[src/rtl/uart_tx_arbiter_if.sv]
// Bundle between the requesters, the arbiter and the shared uart_tx.
// master = arbiter side, slave = requester/serializer side.
interface uart_tx_arbiter_if #(
  parameter int NUM_REQ      = 4,
  parameter int PAYLOAD_BITS = 8
);
  logic [NUM_REQ-1:0]              req;
  logic [NUM_REQ*PAYLOAD_BITS-1:0] req_data;
  logic [NUM_REQ-1:0]              gnt;
  logic [NUM_REQ-1:0]              done;
  logic                            err;
  logic [$clog2(NUM_REQ)-1:0]      owner;
  logic                            active;
  logic                            uart_tx_en;
  logic [PAYLOAD_BITS-1:0]         uart_tx_data;
  logic                            uart_tx_busy;

  modport master (
    input  req, req_data, uart_tx_busy,
    output gnt, done, err, owner, active, uart_tx_en, uart_tx_data
  );

  modport slave (
    output req, req_data, uart_tx_busy,
    input  gnt, done, err, owner, active, uart_tx_en, uart_tx_data
  );
endinterface

[src/rtl/uart_tx_arbiter.sv]
// Round-robin owner of one uart_tx: registered gnt/uart_tx_en one cycle after req in IDLE, done after busy falls.
// Optional wait-state watchdog under UART_TX_ARBITER_WDOG_EN.
module uart_tx_arbiter #(
  parameter int NUM_REQ      = 4,
  parameter int PAYLOAD_BITS = 8
`ifdef UART_TX_ARBITER_WDOG_EN
  ,
  parameter int WDOG_CYCLES  = 65536
`endif
) (
  input logic               clk,
  input logic               resetn,
  uart_tx_arbiter_if.master bus
);
  localparam int OW = $clog2(NUM_REQ);

  localparam logic [1:0] IDLE      = 2'd0;
  localparam logic [1:0] WAIT_BUSY = 2'd1;
  localparam logic [1:0] WAIT_DONE = 2'd2;

  logic [1:0]              state;
  logic [OW-1:0]           last;
  logic [OW-1:0]           owner_q;
  logic [OW-1:0]           pick;
  logic                    pick_vld;
  logic [NUM_REQ-1:0]      gnt_q;
  logic [NUM_REQ-1:0]      done_q;
  logic                    err_q;
  logic                    active_q;
  logic                    tx_en_q;
  logic [PAYLOAD_BITS-1:0] tx_data_q;
  logic [PAYLOAD_BITS-1:0] slot [NUM_REQ];
  logic                    wdog_expire;

  for (genvar i = 0; i < NUM_REQ; i++) begin : g_slot
    assign slot[i] = bus.req_data[i*PAYLOAD_BITS +: PAYLOAD_BITS];
  end

  // Scan from last+NUM_REQ down to last+1 so the nearest requester after last wins.
  always_comb begin
    logic [OW:0] idx;
    idx      = '0;
    pick_vld = 1'b0;
    pick     = last;
    for (int k = NUM_REQ; k >= 1; k--) begin
      idx = {1'b0, last} + (OW+1)'(k);
      if (idx >= (OW+1)'(NUM_REQ)) begin
        idx = idx - (OW+1)'(NUM_REQ);
      end
      if (bus.req[idx[OW-1:0]]) begin
        pick_vld = 1'b1;
        pick     = idx[OW-1:0];
      end
    end
  end

`ifdef UART_TX_ARBITER_WDOG_EN
  localparam int CW = $clog2(WDOG_CYCLES);

  logic [CW-1:0] wdog_cnt;

  assign wdog_expire = (state != IDLE) && (wdog_cnt == CW'(WDOG_CYCLES - 1));

  // Held at zero in IDLE, so every wait-state entry starts from zero.
  always_ff @(posedge clk or negedge resetn) begin
    if (!resetn) begin
      wdog_cnt <= '0;
    end else if (state == IDLE || (state == WAIT_BUSY && bus.uart_tx_busy) || wdog_expire) begin
      wdog_cnt <= '0;
    end else begin
      wdog_cnt <= wdog_cnt + 1'b1;
    end
  end
`else
  assign wdog_expire = 1'b0;
`endif

  always_ff @(posedge clk or negedge resetn) begin
    if (!resetn) begin
      state     <= IDLE;
      last      <= OW'(NUM_REQ - 1);
      owner_q   <= '0;
      gnt_q     <= '0;
      done_q    <= '0;
      err_q     <= 1'b0;
      active_q  <= 1'b0;
      tx_en_q   <= 1'b0;
      tx_data_q <= '0;
    end else begin
      gnt_q   <= '0;
      done_q  <= '0;
      err_q   <= 1'b0;
      tx_en_q <= 1'b0;
      case (state)
        IDLE: begin
          if (pick_vld && !bus.uart_tx_busy) begin
            tx_en_q   <= 1'b1;
            tx_data_q <= slot[pick];
            gnt_q     <= NUM_REQ'(1) << pick;
            owner_q   <= pick;
            last      <= pick;
            active_q  <= 1'b1;
            state     <= WAIT_BUSY;
          end
        end
        WAIT_BUSY: begin
          if (bus.uart_tx_busy) begin
            state <= WAIT_DONE;
          end else if (wdog_expire) begin
            err_q    <= 1'b1;
            active_q <= 1'b0;
            state    <= IDLE;
          end
        end
        WAIT_DONE: begin
          if (!bus.uart_tx_busy) begin
            done_q   <= NUM_REQ'(1) << owner_q;
            active_q <= 1'b0;
            state    <= IDLE;
          end else if (wdog_expire) begin
            err_q    <= 1'b1;
            active_q <= 1'b0;
            state    <= IDLE;
          end
        end
        default: state <= IDLE;
      endcase
    end
  end

  assign bus.gnt          = gnt_q;
  assign bus.done         = done_q;
  assign bus.err          = err_q;
  assign bus.owner        = owner_q;
  assign bus.active       = active_q;
  assign bus.uart_tx_en   = tx_en_q;
  assign bus.uart_tx_data = tx_data_q;
endmodule

[src/flat_wrapper.sv]
// flat-port wrapper written by rule: the top's interface ports become plain ports
module uart_tx_arbiter_flat 
#(
  parameter int NUM_REQ      = 4,
  parameter int PAYLOAD_BITS = 8

)
  (clk, resetn, bus_req, bus_req_data, bus_uart_tx_busy, bus_gnt, bus_done, bus_err, bus_owner, bus_active, bus_uart_tx_en, bus_uart_tx_data);
  uart_tx_arbiter_if #(.NUM_REQ(NUM_REQ), .PAYLOAD_BITS(PAYLOAD_BITS)) bus_i ();
  input logic clk;
  input logic resetn;
  input wire logic [$bits(bus_i.req)-1:0] bus_req;
  input wire logic [$bits(bus_i.req_data)-1:0] bus_req_data;
  input wire logic [$bits(bus_i.uart_tx_busy)-1:0] bus_uart_tx_busy;
  output wire logic [$bits(bus_i.gnt)-1:0] bus_gnt;
  output wire logic [$bits(bus_i.done)-1:0] bus_done;
  output wire logic [$bits(bus_i.err)-1:0] bus_err;
  output wire logic [$bits(bus_i.owner)-1:0] bus_owner;
  output wire logic [$bits(bus_i.active)-1:0] bus_active;
  output wire logic [$bits(bus_i.uart_tx_en)-1:0] bus_uart_tx_en;
  output wire logic [$bits(bus_i.uart_tx_data)-1:0] bus_uart_tx_data;
  assign bus_i.req = bus_req;
  assign bus_i.req_data = bus_req_data;
  assign bus_i.uart_tx_busy = bus_uart_tx_busy;
  assign bus_gnt = bus_i.gnt;
  assign bus_done = bus_i.done;
  assign bus_err = bus_i.err;
  assign bus_owner = bus_i.owner;
  assign bus_active = bus_i.active;
  assign bus_uart_tx_en = bus_i.uart_tx_en;
  assign bus_uart_tx_data = bus_i.uart_tx_data;
  uart_tx_arbiter #(.NUM_REQ(NUM_REQ), .PAYLOAD_BITS(PAYLOAD_BITS)) u_core (.clk(clk), .resetn(resetn), .bus(bus_i));
endmodule
[config.mk]
export PLATFORM = asap7
export DESIGN_NAME = uart_tx_arbiter_flat
export DESIGN_NICKNAME = d
export VERILOG_FILES = /design/src/rtl/uart_tx_arbiter_if.sv /design/src/rtl/uart_tx_arbiter.sv /design/src/flat_wrapper.sv
export SDC_FILE = /design/constraint.sdc
export NUM_CORES = 1
export LEC_CHECK = 0
export BUFFER_PORTS_ARGS = -buffer_cell BUFx2_ASAP7_75t_R
export CORE_UTILIZATION = 45
export CORNER = TC
export DETAILED_ROUTE_END_ITERATION = 12
export HOLD_SLACK_MARGIN = 8.0
export PLACE_DENSITY = 0.74
export RECOVER_POWER = 100
export SYNTH_ARGS = -nofsm -noshare
export SYNTH_HDL_FRONTEND = slang
export SYNTH_SLANG_ARGS = --single-unit
[constraint.sdc]
# times in ps, capacitances in fF
create_clock -name clk -period 375 [get_ports clk]
set_input_delay 37.5 -clock clk [delete_from_list [all_inputs] [get_ports clk]]
set_output_delay 37.5 -clock clk [all_outputs]
set_load 2 [all_outputs]
## Word-level counts from Yosys, hierarchy flattened

Index checks and enable logic that the tools add are counted.

| cells by class | value |
|---|---|
| muxes and demuxes | 36 |
| $lt $le $gt $ge | 9 |
| reductions and logical operators | 7 |
| eq/ne operators | 5 |
| $add $sub $neg | 8 |
| bitwise gates (word level) | 1 |
| shift-type cells | 2 |

Operator list:

| operator | count |
|---|---|
| two-way mux 2 bit | 11 |
| binary-select mux 8 bit (select 2 bit) | 1 |
| two-way mux 4 bit | 4 |
| two-way mux 8 bit | 2 |
| >= comparator 3 bit, second input constant | 5 |
| less-than comparator 2 x 3 -> 1 bit, second input constant | 4 |
| two-way mux 1 bit | 12 |
| binary-select mux 1 bit (select 2 bit) | 4 |
| left shift 1 x 2 -> 4 bit, first input constant | 2 |
| subtractor 2 x 1 -> 2 bit, second input constant | 4 |
| adder 2 x 2 -> 3 bit, second input constant | 2 |
| one-hot mux 2 bit (3 select lines) | 1 |
| AND reduction 3 bit | 2 |
| inequality test 2 bit, second input constant | 2 |
| adder 2 x 1 -> 3 bit, second input constant | 1 |
| adder 2 x 3 -> 3 bit, second input constant | 1 |
| NOT 2 -> 3 bit | 1 |
| equality test 2 x 1 -> 1 bit, second input constant | 1 |
| equality test 2 bit, second input constant | 1 |
| logical NOT 2 bit | 1 |
| inequality test 2 x 1 -> 1 bit, second input constant | 1 |
| one-hot mux 1 bit (2 select lines) | 1 |
| AND reduction 2 bit | 1 |
| nonzero test 2 bit | 1 |
| other kinds (2) | 2 |

| word-level totals | value |
|---|---|
| output and inout port bits | 21 |
| bits in registers | 24 |
| input bits | 39 |
| word-level logic and storage cells | 76 |

## Logic depth before layout (Yosys ltp)

Gate-level depths: netlist of run 1.

| logic depth | value |
|---|---|
| depth in word-level cells | 13 |
| depth in mapped cells | 9 |
| depth with buffers taken out | 6 |

## Worst setup path after synthesis of run 1

OpenSTA, ideal clock, no wires.

| timing path | value |
|---|---|
| path kind | flip-flop to flip-flop |
| start point | register u_core.last[1] |
| end point | register u_core.tx_data_q[0] (netlist: u_core.bus.uart_tx_data[0]) |
| data required time | 353.5 ps |
| path buffers | 2 |
| data arrival time | 236.9 ps |
| path slack | 116.6 ps |
| stages on the path, launching flop included | 9 |
| library setup time | 21.5 ps |
| path through | DFFASRHQNx1 BUFx6f INVx1 AND2x2 OA21x2 BUFx3 OA21x2 AO21x1 AO221x1 |

| between the ends | value |
|---|---|
| cells in the longest elaborated chain, start to end | 13 |

Ends and longest elaborated chain:

| item | RTL line | source |
|---|---|---|
| from (decl) | uart_tx_arbiter.sv:22 | `logic [OW-1:0] last;` |
| from (signal assigned) | uart_tx_arbiter.sv:81 | `last <= OW'(NUM_REQ - 1);` |
| from (signal assigned) | uart_tx_arbiter.sv:101 | `last <= pick;` |
| adder 2 x 3 -> 3 bit | uart_tx_arbiter.sv:46 | `idx = {1'b0, last} + (OW+1)'(k);` |
| >= comparator 3 bit / subtractor 2 x 1 -> 2 bit (equally long branches) | uart_tx_arbiter.sv:47, uart_tx_arbiter.sv:48 |  |
| two-way mux 2 bit | uart_tx_arbiter.sv:47 | `if (idx >= (OW+1)'(NUM_REQ)) begin` |
| binary-select mux 1 bit (select 2 bit) | uart_tx_arbiter.sv:50 | `if (bus.req[idx[OW-1:0]]) begin` |
| two-way mux 1 bit (not written as such) | uart_tx_arbiter.sv:50 |  |
| two-way mux 2 bit (4 in a row) | uart_tx_arbiter.sv:50 |  |
| NOT 2 -> 3 bit (not written as such) | uart_tx_arbiter.sv:98 | `tx_data_q <= slot[pick];` |
| binary-select mux 8 bit (select 2 bit) | uart_tx_arbiter.sv:98 |  |
| two-way mux 8 bit (not written as such) (2 in a row) | uart_tx_arbiter.sv:98 |  |
| to (signal assigned) | uart_tx_arbiter.sv:98 |  |
| to (decl) | uart_tx_arbiter.sv:31 | `logic [PAYLOAD_BITS-1:0] tx_data_q;` |

Parallel ways exist; a longest one is shown, timed or not. The select of a mux whose other input is x is not followed.
A chain may end at the register's enable or synchronous reset.

## Worst setup path after layout of run 1

| timing path | value |
|---|---|
| start point | register u_core.state[1] |
| end point | register u_core.tx_data_q[4] (netlist: u_core.bus.uart_tx_data[4]) |

| between the ends | value |
|---|---|
| cells in the longest elaborated chain, start to end | 2 |

Ends and longest elaborated chain:

| item | RTL line | source |
|---|---|---|
| from (decl) | uart_tx_arbiter.sv:21 | `logic [1:0] state;` |
| from (signal assigned) | uart_tx_arbiter.sv:80 | `state <= IDLE;` |
| from (signal assigned) | uart_tx_arbiter.sv:103 | `state <= WAIT_BUSY;` |
| from (signal assigned) | uart_tx_arbiter.sv:108 | `state <= WAIT_DONE;` |
| logical NOT 2 bit | uart_tx_arbiter.sv:94 | `case (state)` |
| AND reduction 2 bit (no line) | n/a |  |

No other way between the ends.

==> impl_metrics.yaml, run 1 <==
floorplan:
  fp.dieH_um: 8.722
  design.die.area_um2: 76.07
  die_w_um: 8.722
  coreArea_um2: 43.39
  start_util_pct: 46.87
  io_pins: 60
  rows: 24
clocking:
  cts_buffers: 3
  postCtsSetupBuffers: 0
  clk_path_buf_depth: 2
  clock-sinks: 24
  clk_latency_ps: 48
  root_buffer: "BUFx2"
  clkTransAtPathRegs_ps: 37
  htreeDepth: 1
  cts_tree: "built"
routing:
  routed_wl_um: 403
  dr.first_iter.drc_count: 55
  drc: 0
  drtAntennaViolNets: 0
  firstDrtPassIters: 4
  num_vias: 1549
  wire_per_inst_um: 1.482
  vias_per_cell: 5.695
synth:
  synth_cell_types: 24
  async_flop_share_pct: 100.0
  synth_top_cell_by_area: "DFFASRHQNx1"
  synth_most_common_cell: "OA21x2"
  yosysTopAreaCellShare_pct: 44.73
  syn_area_um2: 20.34
  ys_warn_count: 1
  synth-seq-cells: 24
  netlist_top_cells_count: "OA21x2 (27), INVx1 (25), DFFASRHQNx1 (24)"
  synth.area.top_cells: "DFFASRHQNx1 (45%), OA21x2 (14%), AND3x1 (7.3%)"
  postSynthCellCount: 148
  syn_avg_cell_area_um2: 0.1374
  ys_seq_area_share_pct: 44.73
  synthFlopType: "DFFASRHQNx1"
placement:
  placed_cell_area_um2: 25.89
  dp_hpwl_um: 327.6
  gp_routability_congestion: 0.5085
  io_buffers: 58
grt:
  gr-total-overflow: 0
  grt_max_degree: 25
  grt_busiest_layer: "M2"
  grtUsageTotal_pct: 6.639
  grt_pass1_wl_um: 660
  use_m2_pct: 13.40
  use_m4_pct: 2.788
  grt_pass1_vias: 1540
  m3_usage_pct: 12.52
sta:
  fin_setup_tns_ps: 0
  clock_skew_ps: 3.987
  worst_pin_slew_ps: 121.7
  post-route-min-period_ps: 319.2
  fin_crit_sh_pct: 85.13
  rsz0062_at_grt: "no"
  hold_viol_final: 0
  fmax_mhz: 3132
  relSlewSlack_pct: 61.96
  finalMaxSlewViolations: 0
  setup_viol: 0
setup_path:
  cp_slowest_cell: "DFFASRHQNx1"
  end_kind: "flop"
  cpPeakStageDelay_ps: 78
  start_kind: "flop"
  cp_max_fo: 15
  required_ps: 405
  arrival_ps: 350
  worst-r2r-cell-count: 5
  path_common_cell: "AND3x1"
  path_class: "reg -> reg"
  reg2reg_to: "u_core.bus.uart_tx_data[4]"
  path_cells: "AND3x1 > NAND2x1 > INVx1 > AND3x1 > AO221x1"
  reg2reg_slack_ps: 56
  rr_startpoint: "u_core.state[1]"
cells_and_area:
  antenna_cells: 0
  postLayoutCoreUtil_pct: 60.35
  fillCellCount: 265
  final_nets: 265
  drive_gt1_share_pct: 42.86
  finish.instance_area_um2: 26.19
  multi_input_area_um2: 8.865
  syn2layout_area_growth_pct: 28.75
  regArea_um2: 9.098
pwr:
  powerDensity_nw_per_um2: 11670
  peakVddDrop_uv: 2301
  power.total_w: 0.0003056
  leakagePower_nw: 17.54
flow_run:
  drv_cap: 0
status:
  status: "complete, no violations"
hold_path:
  hold_class: "in -> async"
flip-flops by register name (all words and copies together), names as in the netlist:
name and count:
u_core.bus.uart_tx_data 8, u_core.bus.uart_tx_en 1, u_core.bus.done 4, u_core.bus.gnt 4, u_core.state 2, u_core.bus.active 1, u_core.last 2, u_core.bus.owner 2
cells in the final DEF, fill, tap and decap left out:
cell type / synthesis / final
AOI21x1: 7 / 7
OR3x1: 2 / 2
DFFASRHQNx1: 24 / 24
BUFx2: 6 / 63
AND3x1: 17 / 17
OR4x1: 1 / 1
NOR2x1: 3 / 3
OA21x2: 27 / 27
NOR3x1: 1 / 1
XOR2x2: 1 / 1
INVx1: 25 / 26
OAI21x1: 2 / 2
OA211x2: 1 / 1
NAND2x1: 0 / 1
AO21x1: 10 / 10
AO221x1: 8 / 8
TIEHIx1: 1 / 24
TIELOx1: 1 / 1
OR5x1: 1 / 1
AND2x2: 4 / 4
report_power, final:
part | internal (W) | total, W | switching, W
Combinational | 0.0000795 | 0.000162 | 0.0000830
Sequential | 0.0000950 | 0.000114 | 0.0000188
Clock | 0.00000841 | 0.0000295 | 0.0000210
logic make-up (layout without fill, tap and decap cells):
group,count (synthesis),after routing,share of synthesized area (%)
AO/OA/AOI/OAI,55,55,29.32
XOR/XNOR,1,1,0.7885
buffers and inverters,36,89,10.97
flip-flops,24,24,44.73
other,2,25,0.4301
AND/OR/NAND/NOR,30,30,13.76
cell type report:
class | count | share of cell area (%)
Sequential cell | 24 | 34.74
Inverter | 26 | 4.343
Tap cell | 48 | 5.345
Timing Repair Buffer | 60 | 16.70
Clock buffer | 3 | 0.8352
Tie cell | 25 | 4.176
Multi-Input combinational cell | 86 | 33.85
repair_timing:
| action | CTS | global route |
|---|---|---|
| resized for setup | 0 | 0 |
| endpoints found under the hold margin | 24 | 0 |
| hold buffers | 2 | 0 |
| setup endpoints to repair | 0 | 0 |
through the flow:
step | hold WS [ps] | setup slack, ps | std cells
finish | 13.25 | 55.75 | 272
global route | 14.23 | 40.18 | 272
CTS | 14.33 | 67.92 | 272
detailed placement | 57.46 | 73.04 | 267
global placement | 56.99 | 78.25 | 267
floorplan | 10.83 | 116.6 | 171
worst max path at each step:
stage / startpoint / endpoint / depth (start not counted)
global route: u_core.state[1] / u_core.bus.uart_tx_data[4] / 5
global placement: u_core.last[1] / u_core.bus.uart_tx_data[0] / 6
detailed placement: u_core.last[1] / u_core.bus.uart_tx_data[0] / 6
CTS: u_core.last[1] / u_core.bus.uart_tx_data[4] / 6
finish: u_core.state[1] / u_core.bus.uart_tx_data[4] / 5
floorplan: u_core.last[1] / u_core.bus.uart_tx_data[0] / 8
worst max-delay path: cells and delay by family, from the launching register on:
kind / cells / cell delay, ps
compound gates: 1 / 44
buf+inv: 1 / 34
flops: 1 / 78
simple gates: 3 / 144
routing by layer:
| layer | wire (um) | share of wire (%) |
|---|---|---|
| M3 | 181 | 45 |
| M6 | 0 | 0 |
| M5 | 34 | 8.4 |
| M4 | 44 | 11 |
| M2 | 142 | 35 |
| M7 | 0 | 0 |
Note: power is estimated with default switching activity, not from simulation.
==> inputs of run 2 (changes only) <==
--- a/config.mk
+++ b/config.mk
@@ -5,11 +5,11 @@
 export SDC_FILE = /design/constraint.sdc
 export NUM_CORES = 1
 export LEC_CHECK = 0
-export BUFFER_PORTS_ARGS = -buffer_cell BUFx2_ASAP7_75t_R
+export BUFFER_PORTS_ARGS = -buffer_cell BUFx4_ASAP7_75t_R
 export CORE_UTILIZATION = 45
 export CORNER = TC
 export DETAILED_ROUTE_END_ITERATION = 12
-export HOLD_SLACK_MARGIN = 8.0
+export HOLD_SLACK_MARGIN = 15.0
 export PLACE_DENSITY = 0.74
 export RECOVER_POWER = 100
 export SYNTH_ARGS = -nofsm -noshare
==> impl_metrics.yaml, run 2 (synthesis results as in run 1) <==
pwr:
  power.total_w: 0.0003248
  switching_share_pct: 38.62
  leakagePower_nw: 21.06
  powerDensity_nw_per_um2: 11590
  switchingPower_w: 0.0001254
  pwr-share-seq_pct: 35.2
  intPower_w: 0.0001993
  pwr-share-clk_pct: 9.9
  peakVddDrop_uv: 2380
  power_frac_comb_pct: 54.9
placement:
  placed_cell_area_um2: 27.59
  dp_hpwl_um: 353.3
  placed_cells: 267
  gp_routability_congestion: 0.5162
  io_buffers: 58
sta:
  holdWs_ps: 24.81
  rsz0062_at_grt: "no"
  fin_setup_tns_ps: 0
  clock_skew_ps: 5.769
  hold_viol_final: 0
  relSlewSlack_pct: 61.34
  worst_pin_slew_ps: 123.7
  post-route-min-period_ps: 321.0
  setup_viol: 0
  fmax_mhz: 3115
  finalMaxSlewViolations: 0
  fin_crit_sh_pct: 85.60
routing:
  drc: 0
  wl_m3_um: 199
  num_vias: 1617
  wl_m4_um: 39
  vias_per_cell: 5.901
  dr.first_iter.drc_count: 71
  routed_wl_um: 425
  drtAntennaViolNets: 0
  wire_per_inst_um: 1.551
  wl_m2_um: 148
  firstDrtPassIters: 4
clocking:
  htreeDepth: 1
  clock-sinks: 24
  postCtsSetupBuffers: 0
  clk_latency_ps: 50
  root_buffer: "BUFx2"
  clkTransAtPathRegs_ps: 42
  cts_buffers: 3
  clk_path_buf_depth: 2
  cts_tree: "built"
cells_and_area:
  layout_commonest_cell: "BUFx4"
  regArea_um2: 9.098
  final_cell_mix: "BUFx4 (58), OA21x2 (27), INVx1 (26)"
  final_nets: 266
  stdcell_count: 274
  syn2layout_area_growth_pct: 37.78
  largest_reg_flops: 8
  finish.instance_area_um2: 28.02
  drive_gt1_share_pct: 43.36
  antenna_cells: 0
  fillCellCount: 239
  multi_input_area_um2: 8.865
grt:
  grt_pass1_wl_um: 722
  grtUsageTotal_pct: 7.273
  gr-total-overflow: 0
  grt_pass1_vias: 1576
  grt_max_degree: 25
floorplan:
  rows: 24
  start_util_pct: 46.87
  io_pins: 60
  coreArea_um2: 43.39
  die_w_um: 8.722
  design.die.area_um2: 76.07
  fp.dieH_um: 8.722
status:
  status: "complete, no violations"
setup_path:
  path_cells: "AND3x1 > NAND2x1 > INVx1 > AND3x1 > AO221x1"
  reg2reg_slack_ps: 54
  end_kind: "flop"
  cpPeakStageDelay_ps: 79
  required_ps: 406
  path_class: "reg -> reg"
  start_kind: "flop"
  path_common_cell: "AND3x1"
  arrival_ps: 352
  cp_max_fo: 15
  cp_slowest_cell: "DFFASRHQNx1"
hold_path:
  hold_class: "in -> reg"
flow_run:
  drv_cap: 0
## run 2: worst max-delay path, delay by kind of cell, from the launching register on
family,cells,cell delay [ps]
and+or+nand+nor,3,145
DFF,1,79
AOI/OAI and AO/OA,1,43
buffers and inverters,1,34
## run 2: metal layers
layer / track usage [%] / share of wire (%) / up-vias
M1: - / - / 633
M2: 15.34 / 35 / 840
M3: 14.10 / 47 / 105
M4: 2.574 / 9.2 / 37
M5: 3.704 / 8.7 / 2
M6: 0 / 0 / 0
M7: 0 / 0 / -
## run 2: final cells by class
type,count,area share [%]
Multi-Input combinational cell,86,31.63
Clock inverter,1,0.2601
Tap cell,48,4.995
Inverter,26,4.058
Tie cell,25,3.902
Sequential cell,24,32.47
Clock buffer,3,0.7804
Timing Repair Buffer,61,21.90
## run 2: final timing paths
| kind | startpoint | end | cells past startpoint |
|---|---|---|---|
| hold / removal | bus_uart_tx_busy | u_core.state[1] | 3 |
| min in group asynchronous | resetn | u_core.bus.uart_tx_data[5] | 3 |
| setup reg to reg | u_core.state[1] | u_core.bus.uart_tx_data[4] | 5 |
| setup / recovery | u_core.state[1] | u_core.bus.uart_tx_data[4] | 5 |
| hold reg to reg | u_core.bus.active | u_core.bus.active | 1 |
| max in group asynchronous | resetn | u_core.last[1] | 3 |
## run 2: through the flow
stage	setup WS, ps	utilization [%]
5_1_grt	38.82	64.58
4_1_cts	64.65	64.75
6_report	54.00	64.58
2_1_floorplan	116.6	-
3_3_place_gp	79.23	63.58
3_5_place_dp	72.23	63.58
## run 2: what timing repair did
action | 4_1_cts | 5_1_grt
endpoints found under the hold margin | 26 | 0
hold buffers | 3 | 0
gates resized for setup | 0 | 0
## run 2: power groups by stage
stage          clock network [W]  registers [W]  logic (W)
2_1_floorplan                  0       0.000108   0.000148
6_report               0.0000323       0.000114   0.000178
4_1_cts                0.0000331       0.000114   0.000180
3_5_place_dp                   0       0.000117   0.000179
5_1_grt                0.0000347       0.000116   0.000188
3_3_place_gp                   0       0.000116   0.000178
==> inputs of run 3 (changes only) <==
--- a/config.mk
+++ b/config.mk
@@ -6,10 +6,11 @@
 export NUM_CORES = 1
 export LEC_CHECK = 0
 export BUFFER_PORTS_ARGS = -buffer_cell BUFx4_ASAP7_75t_R
+export CORE_MARGIN = 2
 export CORE_UTILIZATION = 45
 export CORNER = TC
 export DETAILED_ROUTE_END_ITERATION = 12
-export HOLD_SLACK_MARGIN = 15.0
+export HOLD_SLACK_MARGIN = 12.0
 export PLACE_DENSITY = 0.74
 export RECOVER_POWER = 100
 export SYNTH_ARGS = -nofsm -noshare
==> impl_metrics.yaml, run 3 (synthesis results as in run 1) <==
status:
  status: "complete, no violations"
clocking:
  postCtsSetupBuffers: 0
  clk_latency_ps: 50
  clkTransAtPathRegs_ps: 41
  htreeDepth: 1
  cts_tree: "built"
  cts_buffers: 3
  root_buffer: "BUFx2"
  clk_path_buf_depth: 2
  clock-sinks: 24
placement:
  dp_hpwl_um: 409.2
  io_buffers: 58
  gp_routability_congestion: 0.5158
  post-place-ws_ps: 74.00
floorplan:
  start_util_pct: 47.26
  fp.dieH_um: 10.72
  coreArea_um2: 43.04
  rows: 24
  io_pins: 60
  design.die.area_um2: 115.0
  die_w_um: 10.72
routing:
  firstDrtPassIters: 6
  wire_per_inst_um: 1.801
  dr.first_iter.drc_count: 53
  routed_wl_um: 497
  num_vias: 1622
  vias_per_cell: 5.877
  drtAntennaViolNets: 0
  drc: 0
flow_run:
  drv_cap: 0
cells_and_area:
  antenna_cells: 0
  largest_reg_flops: 8
  fillCellCount: 266
  drive_gt1_share_pct: 43.86
  multi_input_area_um2: 8.865
  syn2layout_area_growth_pct: 39.00
  regArea_um2: 9.098
  final_cell_mix: "BUFx4 (58), OA21x2 (27), INVx1 (26)"
  layout_commonest_cell: "BUFx4"
  final_nets: 268
pwr:
  powerDensity_nw_per_um2: 11800
  power.total_w: 0.0003336
  leakagePower_nw: 21.35
  peakVddDrop_uv: 2591
grt:
  grtUsageTotal_pct: 5.455
  grt_max_degree: 23
  gr-total-overflow: 0
  grt_pass1_vias: 1583
  grt_pass1_wl_um: 795
sta:
  clock_skew_ps: 5.562
  setup_viol: 0
  rsz0062_at_grt: "no"
  relSlewSlack_pct: 61.61
  fin_crit_sh_pct: 84.23
  post-route-min-period_ps: 315.9
  finalMaxSlewViolations: 0
  fmax_mhz: 3166
  worst_pin_slew_ps: 122.8
  holdWs_ps: 20.29
  setup_slack_ps: 59.13
  hold_viol_final: 0
  fin_setup_tns_ps: 0
hold_path:
  hold_class: "in -> async"
setup_path:
  path_class: "reg -> reg"
  start_kind: "flop"
  reg2reg_slack_ps: 59
  reg2reg_to: "u_core.bus.uart_tx_data[0]"
  required_ps: 408
  worst-r2r-cell-count: 5
  rr_startpoint: "u_core.state[1]"
  end_kind: "flop"
  cp_max_fo: 15
  arrival_ps: 348
## run 3: cell types whose count changed in the layout (fill, tap and decap cells not counted)
cell | previous run | this run
BUFx2 | 6 | 8
BUFx8 | 0 | 1
INVx3 | 1 | 0
## run 3: cell type report
class	instances	share of cell area, %
flip-flops and latches	24	32.18
tie cells	25	3.868
multi-input cells	86	31.36
clock buffers	4	1.392
well taps	48	4.951
repair buffers	63	22.23
inverters	26	4.023
## run 3: metrics by stage
step           instance area [um2]  cells  utilization, %
2_1_floorplan                21.35    171               -
3_3_place_gp                 27.59    267           64.09
3_5_place_dp                 27.59    267           64.09
4_1_cts                      28.34    276           65.85
5_1_grt                      28.27    276           65.68
6_report                     28.27    276           65.68
## run 3: repair_timing
action                                 4_1_cts  5_1_grt
endpoints found under the hold margin       25        0
gates resized for setup                      0        0
hold buffers                                 5        0
## run 3: worst max-delay path by stage
stage                     from                          to  slack [ps]  cells past startpoint
2_1_floorplan   u_core.last[1]  u_core.bus.uart_tx_data[0]         117                      8
3_3_place_gp    u_core.last[1]  u_core.bus.uart_tx_data[4]          80                      6
3_5_place_dp    u_core.last[1]  u_core.bus.uart_tx_data[0]          74                      6
4_1_cts         u_core.last[1]  u_core.bus.uart_tx_data[0]          68                      6
5_1_grt        u_core.state[1]  u_core.bus.uart_tx_data[0]          41                      5
6_report       u_core.state[1]  u_core.bus.uart_tx_data[0]          59                      5
## run 3: routing by layer
layer	up-vias	wire length (um)	GRT usage, %
M1	637	-	-
M2	829	164	10.49
M3	117	228	10.53
M4	39	60	2.400
M5	0	44	3.428
M6	0	0	0
M7	-	0	0
## run 3: power by group
part           internal (W)  switching, W
combinational     0.0000953     0.0000847
clock             0.0000172     0.0000224
sequential        0.0000949     0.0000191
total              0.000207      0.000126
## run 3: critical path: stages (launching register included)
cell	delay (ps)
DFFASRHQNx1	78
AND3x1	33
NAND2x1	43
INVx1	34
AND3x1	67
AO221x1	42
